### src/rtl/min_max_job_scheduler_pkg.sv
// Shared constants, state encoding and helpers
// for the two-requester min/max job scheduler.
package min_max_job_scheduler_pkg;

  localparam int N_ELEM = 16;
  localparam int DW = 8;
  localparam int AW = $clog2(N_ELEM);
  localparam int TIMEOUT_DEF = 63;

  localparam int I_IDLE = 0;
  localparam int I_COPY = 1;
  localparam int I_START = 2;
  localparam int I_WAIT = 3;
  localparam int I_RESP = 4;

  typedef enum logic [4:0] {
    S_IDLE  = 5'b00001,
    S_COPY  = 5'b00010,
    S_START = 5'b00100,
    S_WAIT  = 5'b01000,
    S_RESP  = 5'b10000
  } state_e;

  typedef logic [DW-1:0] data_t;
  typedef logic [AW-1:0] addr_t;

  // Width of a counter able to hold 0..t.
  function automatic int cnt_w(input int t);
    return $clog2(t + 1);
  endfunction

endpackage

### src/rtl/min_max_job_scheduler_if.sv
// Requester and finder signals of the scheduler;
// master is the scheduler side, slave the environment.
interface min_max_job_scheduler_if;
  import min_max_job_scheduler_pkg::*;

  logic  req0;
  logic  req1;
  data_t rd_data0;
  data_t rd_data1;
  addr_t rd_addr;
  logic  gnt0;
  logic  gnt1;
  logic  ack0;
  logic  ack1;
  logic  err;
  data_t max_out;
  data_t min_out;
  logic  busy;

  logic  mem_we;
  addr_t mem_addr;
  data_t mem_wdata;
  logic  fnd_start;
  logic  fnd_done;
  data_t fnd_max;
  data_t fnd_min;

  modport master (
    input  req0, req1,
    input  rd_data0, rd_data1,
    output rd_addr,
    output gnt0, gnt1,
    output ack0, ack1, err,
    output max_out, min_out,
    output busy,
    output mem_we, mem_addr, mem_wdata,
    output fnd_start,
    input  fnd_done, fnd_max, fnd_min
  );

  modport slave (
    output req0, req1,
    output rd_data0, rd_data1,
    input  rd_addr,
    input  gnt0, gnt1,
    input  ack0, ack1, err,
    input  max_out, min_out,
    input  busy,
    input  mem_we, mem_addr, mem_wdata,
    input  fnd_start,
    output fnd_done, fnd_max, fnd_min
  );

endinterface

### src/rtl/min_max_job_scheduler_rr_arbiter2.sv
// Two-input round-robin arbiter; the last-grant
// flag moves to whichever requester wins.
module rr_arbiter2 (
  input  logic clk_i,
  input  logic rst_i,
  input  logic en_i,
  input  logic req0_i,
  input  logic req1_i,
  output logic gnt0_o,
  output logic gnt1_o
);

  // last_q = 1 means requester 1 was served last
  logic last_q;
  logic last_d;

  always_comb begin
    gnt0_o = 1'b0;
    gnt1_o = 1'b0;
    if (en_i) begin
      if (req0_i && req1_i) begin
        gnt0_o = last_q;
        gnt1_o = !last_q;
      end else begin
        gnt0_o = req0_i;
        gnt1_o = req1_i;
      end
    end
  end

  always_comb begin
    last_d = last_q;
    if (gnt0_o) begin
      last_d = 1'b0;
    end else if (gnt1_o) begin
      last_d = 1'b1;
    end
  end

  always_ff @(posedge clk_i or posedge rst_i) begin
    if (rst_i) begin
      last_q <= 1'b1;
    end else begin
      last_q <= last_d;
    end
  end

endmodule

### src/rtl/min_max_job_scheduler.sv
// Shares one min/max finder between two requesters:
// copy 16 bytes, start, wait for done, acknowledge.
module min_max_job_scheduler
  import min_max_job_scheduler_pkg::*;
#(
  parameter int TIMEOUT = TIMEOUT_DEF
) (
  input logic clk_i,
  input logic rst_i,
  min_max_job_scheduler_if.master bus
);

  localparam int TW = cnt_w(TIMEOUT);
  localparam addr_t LAST = addr_t'(N_ELEM - 1);
  localparam logic [TW-1:0] TLAST = TW'(TIMEOUT - 1);

  state_e        state_q;
  state_e        state_d;
  addr_t         cnt_q;
  addr_t         cnt_d;
  logic [TW-1:0] tcnt_q;
  logic [TW-1:0] tcnt_d;
  logic          gnt0_q;
  logic          gnt0_d;
  logic          gnt1_q;
  logic          gnt1_d;
  logic          err_q;
  logic          err_d;
  data_t         max_q;
  data_t         max_d;
  data_t         min_q;
  data_t         min_d;

  logic arb_en;
  logic arb_g0;
  logic arb_g1;
  logic in_copy;
  logic in_resp;

  assign arb_en = state_q[I_IDLE];

  rr_arbiter2 u_arb (
    .clk_i  (clk_i),
    .rst_i  (rst_i),
    .en_i   (arb_en),
    .req0_i (bus.req0),
    .req1_i (bus.req1),
    .gnt0_o (arb_g0),
    .gnt1_o (arb_g1)
  );

  always_comb begin
    state_d = state_q;
    cnt_d   = cnt_q;
    tcnt_d  = tcnt_q;
    gnt0_d  = gnt0_q;
    gnt1_d  = gnt1_q;
    err_d   = err_q;
    max_d   = max_q;
    min_d   = min_q;
    unique case (1'b1)
      state_q[I_IDLE]: begin
        if (arb_g0 || arb_g1) begin
          gnt0_d  = arb_g0;
          gnt1_d  = arb_g1;
          cnt_d   = '0;
          state_d = S_COPY;
        end
      end
      state_q[I_COPY]: begin
        cnt_d = cnt_q + addr_t'(1);
        if (cnt_q == LAST) begin
          state_d = S_START;
        end
      end
      state_q[I_START]: begin
        tcnt_d  = '0;
        state_d = S_WAIT;
      end
      state_q[I_WAIT]: begin
        if (bus.fnd_done) begin
          max_d   = bus.fnd_max;
          min_d   = bus.fnd_min;
          state_d = S_RESP;
        end else if (tcnt_q == TLAST) begin
          // results keep their previous values
          err_d   = 1'b1;
          state_d = S_RESP;
        end else begin
          tcnt_d = tcnt_q + TW'(1);
        end
      end
      state_q[I_RESP]: begin
        gnt0_d  = 1'b0;
        gnt1_d  = 1'b0;
        err_d   = 1'b0;
        state_d = S_IDLE;
      end
      default: begin
        state_d = S_IDLE;
      end
    endcase
  end

  always_ff @(posedge clk_i or posedge rst_i) begin
    if (rst_i) begin
      state_q <= S_IDLE;
      cnt_q   <= '0;
      tcnt_q  <= '0;
      gnt0_q  <= 1'b0;
      gnt1_q  <= 1'b0;
      err_q   <= 1'b0;
      max_q   <= '0;
      min_q   <= '0;
    end else begin
      state_q <= state_d;
      cnt_q   <= cnt_d;
      tcnt_q  <= tcnt_d;
      gnt0_q  <= gnt0_d;
      gnt1_q  <= gnt1_d;
      err_q   <= err_d;
      max_q   <= max_d;
      min_q   <= min_d;
    end
  end

  assign in_copy = state_q[I_COPY];
  assign in_resp = state_q[I_RESP];

  assign bus.rd_addr   = in_copy ? cnt_q : '0;
  assign bus.mem_addr  = in_copy ? cnt_q : '0;
  assign bus.mem_we    = in_copy;
  assign bus.mem_wdata = !in_copy ? '0 :
                         gnt1_q ? bus.rd_data1 :
                         bus.rd_data0;
  assign bus.fnd_start = state_q[I_START];

  assign bus.gnt0    = gnt0_q;
  assign bus.gnt1    = gnt1_q;
  assign bus.ack0    = in_resp && gnt0_q;
  assign bus.ack1    = in_resp && gnt1_q;
  assign bus.err     = in_resp && err_q;
  assign bus.max_out = max_q;
  assign bus.min_out = min_q;
  assign bus.busy    = !state_q[I_IDLE];

endmodule

### src/flat_wrapper.sv
// flat-port wrapper written by rule: the top's interface ports become plain ports
module min_max_job_scheduler_flat import min_max_job_scheduler_pkg::*;
#(
  parameter int TIMEOUT = TIMEOUT_DEF
)
  (clk_i, rst_i, bus_req0, bus_req1, bus_rd_data0, bus_rd_data1, bus_rd_addr, bus_gnt0, bus_gnt1, bus_ack0, bus_ack1, bus_err, bus_max_out, bus_min_out, bus_busy, bus_mem_we, bus_mem_addr, bus_mem_wdata, bus_fnd_start, bus_fnd_done, bus_fnd_max, bus_fnd_min);
  min_max_job_scheduler_if bus_i ();
  input logic clk_i;
  input logic rst_i;
  input wire logic [$bits(bus_i.req0)-1:0] bus_req0;
  input wire logic [$bits(bus_i.req1)-1:0] bus_req1;
  input wire logic [$bits(bus_i.rd_data0)-1:0] bus_rd_data0;
  input wire logic [$bits(bus_i.rd_data1)-1:0] bus_rd_data1;
  output wire logic [$bits(bus_i.rd_addr)-1:0] bus_rd_addr;
  output wire logic [$bits(bus_i.gnt0)-1:0] bus_gnt0;
  output wire logic [$bits(bus_i.gnt1)-1:0] bus_gnt1;
  output wire logic [$bits(bus_i.ack0)-1:0] bus_ack0;
  output wire logic [$bits(bus_i.ack1)-1:0] bus_ack1;
  output wire logic [$bits(bus_i.err)-1:0] bus_err;
  output wire logic [$bits(bus_i.max_out)-1:0] bus_max_out;
  output wire logic [$bits(bus_i.min_out)-1:0] bus_min_out;
  output wire logic [$bits(bus_i.busy)-1:0] bus_busy;
  output wire logic [$bits(bus_i.mem_we)-1:0] bus_mem_we;
  output wire logic [$bits(bus_i.mem_addr)-1:0] bus_mem_addr;
  output wire logic [$bits(bus_i.mem_wdata)-1:0] bus_mem_wdata;
  output wire logic [$bits(bus_i.fnd_start)-1:0] bus_fnd_start;
  input wire logic [$bits(bus_i.fnd_done)-1:0] bus_fnd_done;
  input wire logic [$bits(bus_i.fnd_max)-1:0] bus_fnd_max;
  input wire logic [$bits(bus_i.fnd_min)-1:0] bus_fnd_min;
  assign bus_i.req0 = bus_req0;
  assign bus_i.req1 = bus_req1;
  assign bus_i.rd_data0 = bus_rd_data0;
  assign bus_i.rd_data1 = bus_rd_data1;
  assign bus_rd_addr = bus_i.rd_addr;
  assign bus_gnt0 = bus_i.gnt0;
  assign bus_gnt1 = bus_i.gnt1;
  assign bus_ack0 = bus_i.ack0;
  assign bus_ack1 = bus_i.ack1;
  assign bus_err = bus_i.err;
  assign bus_max_out = bus_i.max_out;
  assign bus_min_out = bus_i.min_out;
  assign bus_busy = bus_i.busy;
  assign bus_mem_we = bus_i.mem_we;
  assign bus_mem_addr = bus_i.mem_addr;
  assign bus_mem_wdata = bus_i.mem_wdata;
  assign bus_fnd_start = bus_i.fnd_start;
  assign bus_i.fnd_done = bus_fnd_done;
  assign bus_i.fnd_max = bus_fnd_max;
  assign bus_i.fnd_min = bus_fnd_min;
  min_max_job_scheduler #(.TIMEOUT(TIMEOUT)) u_core (.clk_i(clk_i), .rst_i(rst_i), .bus(bus_i));
endmodule
### config.mk
export PLATFORM = asap7
export DESIGN_NAME = min_max_job_scheduler_flat
export DESIGN_NICKNAME = d
export VERILOG_FILES = /design/src/rtl/min_max_job_scheduler_pkg.sv /design/src/rtl/min_max_job_scheduler_if.sv /design/src/rtl/min_max_job_scheduler_rr_arbiter2.sv /design/src/rtl/min_max_job_scheduler.sv /design/src/flat_wrapper.sv
export SDC_FILE = /design/constraint.sdc
export NUM_CORES = 1
export LEC_CHECK = 0
export ABC_AREA = 1
export BUFFER_PORTS_ARGS = -buffer_cell BUFx3_ASAP7_75t_R
export CORE_AREA = 3 3 10.4 10.6
export CORNER = TC
export DETAILED_ROUTE_END_ITERATION = 8
export DIE_AREA = 0 0 13.4 13.6
export PLACE_DENSITY = 0.86
export SLEW_MARGIN = 10
export SYNTH_ARGS = -nofsm -noshare
export SYNTH_HDL_FRONTEND = slang
export SYNTH_SLANG_ARGS = --single-unit
### constraint.sdc
# times in ps, capacitances in fF
create_clock -name clk_i -period 650 [get_ports clk_i]
set_input_delay 195 -clock clk_i [delete_from_list [all_inputs] [get_ports clk_i]]
set_output_delay 195 -clock clk_i [all_outputs]
set_load 0.5 [all_outputs]
==> results.cfg, run 1 <==
[clock_network]
cts_num_sinks = 35
clk_latency_ps = 52
h-tree-depth = 2
hold_buffers = 0
cts_root_buf = BUFx2
cts_tree = done
numCtsBuffers = 5
clk_pin_slew_worst_paths_ps = 36
cts_setup_buffers = 0
ctsResizeCount = 0
clock_path_buffers = 2

[route]
drt_wl_total_um = 730
dr_wl_m4_um = 53
drt_iter0_markers = 49
drc_errors = 0
wl_m3_um = 320
wl_per_cell_um = 1.896
routed_via_density = 5.852
ant_nets = 0
drt_first_pass_iters = 3
vias = 2253
m2Wirelength_um = 239

[setup_path]
crit_chain = INVx1, OA21x2, OA21x2, BUFx3
start_kind = flip-flop
crit_path_start = u_core.state_q[1]
crit_arrival_ps = 297
slowest_stage = DFFASRHQNx1
path_class = reg2out
cp_max_fo = 13
slowest_delay_ps = 95
reg2reg_from = u_core.state_q[3]
end_kind = primary output
crit_top_cell = OA21x2
worstPathRequired_ps = 455

[timing]
setup_violations = 0
layout_min_cycle_time_ps = 492.2
hold_viol = 0
fin_crit_sh_pct = 75.73
fin_setup_tns_ps = 0
drv_slew = 0
whs_ps = 62.24
fin_skew_ps = 4.995
rsz0062_at_grt = false
slew_headroom_pct = 45.05
fin_ws_ps = 157.8
clock.fmax_mhz = 2032
tightest_slew_ps = 175.8

[grt]
grt_pass1_vias = 2193
grt_max_degree = 22
grt_overflow = 0
gr-usage-all-layers_pct = 4.878
grt_pass1_wl_um = 1124

[worst_hold_path]
hold_class = reg2reg
min-delay-start = u_core.tcnt_q[4]

[synthesis]
ys_types = 22
yosysWarnings = 1
synth_cells = 225
seq_area_frac_synth_pct = 44.76
synth_area_per_cell_um2 = 0.1317
yosysTopAreaCellShare_pct = 44.76
ys_seq_elements = 35
synth_top_area_cell = DFFASRHQNx1
synthTopCellsByArea = DFFASRHQNx1, AO21x1, OA21x2
synth_area_um2 = 29.64

[die]
core_um2 = 53.54
start_util_pct = 55.36
dieArea_um2 = 182.2
fp.dieH_um = 13.60
fp-row-count = 27
die_x_um = 13.40
io_pins = 77

[finish]
layout.nets = 367
diodes = 0
drive_gt1_share_pct = 35.05
fin_cells = 385
final_common_cell = BUFx3
area_growth_pct = 31.43
layout_common_cells = BUFx3, INVx1, DFFASRHQNx1, TIEHIx1, AO21x1

[place]
pre_cts_slack_ps = 187.9
dp_cells = 377
io_buffers = 76
hpwl_um = 616.8
gp_congestion = 0.5322

[pwr]
pwr_density_cell_nw_per_um2 = 8729
ir_worst_vdd_mv = 1.676
p_leak_nw = 28.32

[outcome]
status = finished clean

[job]
max_cap_violations = 0
## final timing paths
kind                                               to  slack, ps  cells after the start
worst max-delay path                 bus_mem_wdata[5]        158                      4
worst min-delay path                 u_core.tcnt_q[4]         62                      1
worst max register to register       u_core.tcnt_q[5]        308                      5
worst min register to register       u_core.tcnt_q[4]         62                      1
max in group asynchronous            u_core.tcnt_q[2]        382                      3
min in group asynchronous       u_core.bus.min_out[6]        167                      2
## state kept, by name, indices dropped and copies added, names as in the netlist
register / flops
u_core.tcnt_q: 6
u_core.bus.gnt1: 1
u_core.bus.max_out: 8
u_core.cnt_q: 4
u_core.bus.min_out: 8
u_core.err_q: 1
u_core.state_q: 5
u_core.bus.gnt0: 1
u_core.u_arb.last_q: 1
## metrics by stage
step | util [%] | instance area, µm² | total power, mW
after floorplan | - | 31.13 | 0.2490
after global placement | 71.65 | 38.36 | 0.3107
after detailed placement | 71.65 | 38.36 | 0.3133
after CTS | 72.77 | 38.96 | 0.3449
after global routing | 72.77 | 38.96 | 0.3569
final | 72.77 | 38.96 | 0.3401
## worst max-delay path, delay by kind of cell, from the launching register on
| kind | cells | cell delay, ps |
|---|---|---|
| DFF | 1 | 95 |
| buffers and inverters | 2 | 88 |
| AOI/OAI and AO/OA | 2 | 58 |
## cell families after synthesis
kind of cell           synth area share (%)
flip-flops                            44.76
other                                0.1476
buffers and inverters                 9.838
AO/OA/AOI/OAI                         22.68
AND/OR/NAND/NOR                       22.58
## Yosys cell counts (all sizes together)
cell	number
AND2	6
BUF	13
DFFASRHQN	35
AOI21	6
AOI22	2
TIEHI	1
NAND3	3
OAI21	12
NAND2	19
NOR3	1
NOR2	19
OA21	19
OR3	1
AND3	20
AO32	1
INV	41
AO21	26
## metal layers
layer	share of wire [%]	GRT usage, %
M2	33	9.005
M3	44	9.158
M4	7.3	1.979
M5	16	3.926
M6	0	0
M7	0	0
## power by group
| group | switching [mW] | internal [mW] |
|---|---|---|
| Combinational | 0.0851 | 0.101 |
| Clock | 0.0227 | 0.00988 |
| Sequential | 0.0246 | 0.0967 |
| Total | 0.132 | 0.208 |
## final cells by class
type / instances / area, µm²
fill: 296 / 14.58
multi-input combinational: 135 / 13.41
sequential: 35 / 13.27
timing repair buffer: 77 / 6.736
inverter: 41 / 1.837
tap: 54 / 1.575
tie: 35 / 1.531
clock buffer: 5 / 0.3645
clock inverter: 3 / 0.2333
Power figures use the tool's default switching activity.
==> run 2, diff against run 1 <==
--- a/config.mk
+++ b/config.mk
@@ -7,11 +7,11 @@
 export LEC_CHECK = 0
 export ABC_AREA = 1
 export BUFFER_PORTS_ARGS = -buffer_cell BUFx3_ASAP7_75t_R
-export CORE_AREA = 3 3 10.4 10.6
+export CORE_AREA = 3 3 11.1 11.3
 export CORNER = TC
 export DETAILED_ROUTE_END_ITERATION = 8
-export DIE_AREA = 0 0 13.4 13.6
-export PLACE_DENSITY = 0.86
+export DIE_AREA = 0 0 14.1 14.3
+export PLACE_DENSITY = 0.77
 export SLEW_MARGIN = 10
 export SYNTH_ARGS = -nofsm -noshare
 export SYNTH_HDL_FRONTEND = slang
==> constraint.sdc (replaced) <==
# times in ps, capacitances in fF
create_clock -name clk_i -period 400 [get_ports clk_i]
set_input_delay 120 -clock clk_i [delete_from_list [all_inputs] [get_ports clk_i]]
set_output_delay 120 -clock clk_i [all_outputs]
set_load 0.5 [all_outputs]
==> results.cfg, run 2 (synthesis results as in run 1) <==
[timing]
slew_headroom_pct = 41.46
fin_crit_sh_pct = 94.76
fin_ws_ps = 20.97
setup_violations = 0
fin_setup_tns_ps = 0
fin_skew_ps = 4.792
rsz0062_at_grt = false
hold_viol = 0
clock.fmax_mhz = 2638
drv_slew = 0
layout_min_cycle_time_ps = 379.0
tightest_slew_ps = 187.3
whs_ps = 61.68

[setup_path]
timing.rr.end = u_core.tcnt_q[5]
crit_arrival_ps = 259
reg2reg_from = u_core.state_q[3]
ff2ff_path_depth = 5
rrSetupSlack_ps = 104
path_class = reg2out
crit_path_start = u_core.bus.gnt1
cp_max_fo = 10
critPathCapture = bus_mem_wdata[4]
worstPathRequired_ps = 280
start_kind = flip-flop
end_kind = primary output

[finish]
layout_common_cells = BUFx3, INVx1, DFFASRHQNx1, TIEHIx1, AO21x1
fillers = 357
final_common_cell = BUFx3
layout.nets = 370
final_area_um2 = 39.48
area_growth_pct = 33.20
diodes = 0
drive_gt1_share_pct = 35.63

[pwr]
internal_power_mw = 0.3492
power_mw = 0.5674
ir_worst_vdd_mv = 2.613
power_frac_seq_pct = 34.3
clkPwrFrac_pct = 11.3
pwr_density_cell_nw_per_um2 = 14370
p_comb_share_pct = 54.4
p_leak_nw = 29.00
switching_share_pct = 38.45
switching_power_mw = 0.2182

[clock_network]
numCtsBuffers = 5
hold_buffers = 0
clk_latency_ps = 54
h-tree-depth = 2
clk_pin_slew_worst_paths_ps = 36
cts_setup_buffers = 0
cts_num_sinks = 35
cts_tree = done
ctsResizeCount = 0
cts_root_buf = BUFx2
clock_path_buffers = 2

[place]
gp_congestion = 0.5308
hpwl_um = 635.4
io_buffers = 76
pre_cts_slack_ps = 86.54
dpl-instance-area_um2 = 38.74

[die]
dieArea_um2 = 201.6
fp.dieH_um = 14.30
core_um2 = 63.00
die_x_um = 14.10
fp-row-count = 29
start_util_pct = 47.05
io_pins = 77

[route]
dr_wl_m4_um = 69
wl_m3_um = 359
ant_nets = 0
m2Wirelength_um = 219
drc_errors = 0
vias = 2310
drt_first_pass_iters = 4
routed_via_density = 5.893
drt_iter0_markers = 22
drt_wl_total_um = 754
wl_per_cell_um = 1.923

[grt]
grt_pass1_vias = 2181
grt_overflow = 0
grt_pass1_wl_um = 1173
gr-usage-all-layers_pct = 4.590
grt_max_degree = 22

[worst_hold_path]
hold_class = reg2reg

[job]
max_cap_violations = 0

[outcome]
status = finished clean
==> run 2: worst min path at each step <==
stage | endpoint | from | depth (start not counted)
2_1_floorplan | u_core.tcnt_q[4] | u_core.tcnt_q[4] | 1
3_3_place_gp | u_core.tcnt_q[4] | u_core.tcnt_q[4] | 1
3_5_place_dp | u_core.tcnt_q[4] | u_core.tcnt_q[4] | 1
4_1_cts | u_core.tcnt_q[4] | u_core.tcnt_q[4] | 1
5_1_grt | u_core.tcnt_q[4] | u_core.tcnt_q[4] | 1
6_report | u_core.tcnt_q[4] | u_core.tcnt_q[4] | 1
==> run 2: power groups by stage <==
stage,Sequential (mW),Combinational [mW],Clock [mW]
after CTS,0.195,0.316,0.0650
after global routing,0.198,0.331,0.0681
after global placement,0.197,0.312,0
after floorplan,0.188,0.217,0
after detailed placement,0.199,0.315,0
final,0.195,0.309,0.0639
==> run 2: metal layers <==
metal,up-vias,GRT usage (%),part of all wire [%]
M4,71,1.799,9.2
M2,1215,7.967,29
M1,894,-,-
M6,0,0,0
M7,-,0,0
M3,130,8.694,48
M5,0,4.154,14
==> run 2: final cells by class <==
class,count,area [µm²],area share (%)
Clock buffer,6,0.5686,1.440
Clock inverter,2,0.1750,0.4431
Inverter,41,1.837,4.653
Multi-Input combinational cell,135,13.41,33.97
Sequential cell,35,13.27,33.60
Tap cell,58,1.691,4.284
Tie cell,35,1.531,3.877
Timing Repair Buffer,80,6.998,17.73
==> run 2: critical path: stages, from the launching register on <==
cell and delay [ps]:
DFFASRHQNx1 96, INVx1 55, OA21x2 36, BUFx3 17
==> run 2: per-stage QoR <==
stage	instances	util, %
floorplan	259	-
global placement	384	61.49
detailed placement	384	61.49
CTS	392	62.67
global route	392	62.67
finish	392	62.67
==> run 3, diff against run 2 <==
--- a/config.mk
+++ b/config.mk
@@ -11,7 +11,7 @@
 export CORNER = TC
 export DETAILED_ROUTE_END_ITERATION = 8
 export DIE_AREA = 0 0 14.1 14.3
-export PLACE_DENSITY = 0.77
+export PLACE_DENSITY = 0.81
 export SLEW_MARGIN = 10
 export SYNTH_ARGS = -nofsm -noshare
 export SYNTH_HDL_FRONTEND = slang
==> constraint.sdc (replaced) <==
# times in ps, capacitances in fF
create_clock -name clk_i -period 330 [get_ports clk_i]
set_input_delay 82.5 -clock clk_i [delete_from_list [all_inputs] [get_ports clk_i]]
set_output_delay 82.5 -clock clk_i [all_outputs]
set_load 0.5 [all_outputs]
==> results.cfg, run 3 (synthesis results as in run 1) <==
[setup_path]
slowest_stage = DFFASRHQNx1
slowest_delay_ps = 71
start_kind = flip-flop
cp_max_fo = 13
crit_path_start = u_core.state_q[1]
crit_arrival_ps = 226
reg2reg_from = u_core.state_q[3]
end_kind = primary output
path_class = reg2out
crit_top_cell = OA21x2
worstPathRequired_ps = 248
crit_chain = INVx2, OA21x2, OA21x2, BUFx3

[finish]
utilization_pct = 62.67
diodes = 0
regArea_um2 = 13.27
fillers = 359
layout.nets = 370
final_common_cell = BUFx3
drive_gt1_share_pct = 35.93
layout_common_cells = BUFx3, INVx1, DFFASRHQNx1, TIEHIx1, AO21x1
area_growth_pct = 33.20
multi_input_area_um2 = 13.41

[clock_network]
clock_path_buffers = 2
cts_num_sinks = 35
h-tree-depth = 2
cts_setup_buffers = 0
hold_buffers = 0
clk_pin_slew_worst_paths_ps = 33
cts_tree = done
numCtsBuffers = 5
cts_root_buf = BUFx2
clk_latency_ps = 52

[pwr]
p_leak_nw = 29.03
power_mw = 0.6826
pwr_density_cell_nw_per_um2 = 17290
ir_worst_vdd_mv = 3.185

[route]
drc_errors = 0
vias = 2268
ant_nets = 0
drt_first_pass_iters = 2
wl_per_cell_um = 1.829
routed_via_density = 5.786
drt_wl_total_um = 717
drt_iter0_markers = 50

[die]
die_x_um = 14.10
fp.dieH_um = 14.30
core_um2 = 63.00
start_util_pct = 47.05
io_pins = 77
fp-row-count = 29
dieArea_um2 = 201.6

[grt]
grt_max_degree = 22
grt_overflow = 0
gr-usage-all-layers_pct = 4.283
grt_pass1_vias = 2108
grt_pass1_wl_um = 1105

[outcome]
status = finished clean

[place]
gp_congestion = 0.5179
hpwl_um = 613.3
io_buffers = 76

[timing]
fin_crit_sh_pct = 93.33
rsz0062_at_grt = false
layout_min_cycle_time_ps = 308.0
fin_setup_tns_ps = 0
setup_violations = 0
drv_slew = 0
tightest_slew_ps = 129.3
slew_headroom_pct = 59.59
clock.fmax_mhz = 3247
whs_ps = 53.00
fin_skew_ps = 4.409
hold_viol = 0

[job]
max_cap_violations = 0

[worst_hold_path]
hold_class = in2async
==> run 3: final cells by class <==
| type | count | area share (%) |
|---|---|---|
| tie cells | 35 | 3.877 |
| clock buffers | 7 | 1.625 |
| inverters | 41 | 4.690 |
| flip-flops and latches | 35 | 33.60 |
| clock inverters | 1 | 0.2216 |
| multi-input cells | 135 | 33.97 |
| well taps | 58 | 4.284 |
| repair buffers | 80 | 17.73 |
==> run 3: per-layer routing <==
layer / GRT usage (%) / wire length [µm] / up-vias
M5: 3.179 / 85 / 2
M4: 1.720 / 78 / 55
M7: 0 / 0 / -
M3: 7.489 / 305 / 115
M2: 8.760 / 248 / 1202
M6: 0 / 0 / 0
M1: - / - / 894
==> run 3: critical path: cells and delay by family, from the launching register on <==
kind	cells	cell delay (ps)
AOI/OAI and AO/OA	2	51
buffers and inverters	2	51
DFF	1	71
==> run 3: worst paths after layout <==
check	end	slack [ps]	depth (start not counted)
max reg2reg	u_core.bus.max_out[6]	55	4
min reg2reg	u_core.tcnt_q[4]	63	1
max	bus_mem_wdata[0]	22	4
max in group asynchronous	u_core.cnt_q[3]	180	3
min in group clk_i	u_core.bus.min_out[7]	55	3
min	u_core.bus.max_out[4]	53	2
==> run 3: through the flow <==
step | instances | area [µm²] | setup slack (ps)
5_1_grt | 392 | 39.48 | 10.75
3_3_place_gp | 384 | 38.74 | 62.52
3_5_place_dp | 384 | 38.74 | 59.74
4_1_cts | 392 | 39.48 | 19.80
2_1_floorplan | 259 | 31.13 | 70.15
6_report | 392 | 39.48 | 22.00
==> run 3: what timing repair did <==
item                       in CTS  in global routing
gates resized for setup         1                  0
hold endpoints to repair        0                  0
setup endpoints to repair       8                  0
==> run 3: where the power goes <==
part | internal (mW) | switching [mW] | total (mW)
Combinational | 0.203 | 0.173 | 0.376
Sequential | 0.191 | 0.0416 | 0.232
Clock | 0.0325 | 0.0419 | 0.0743
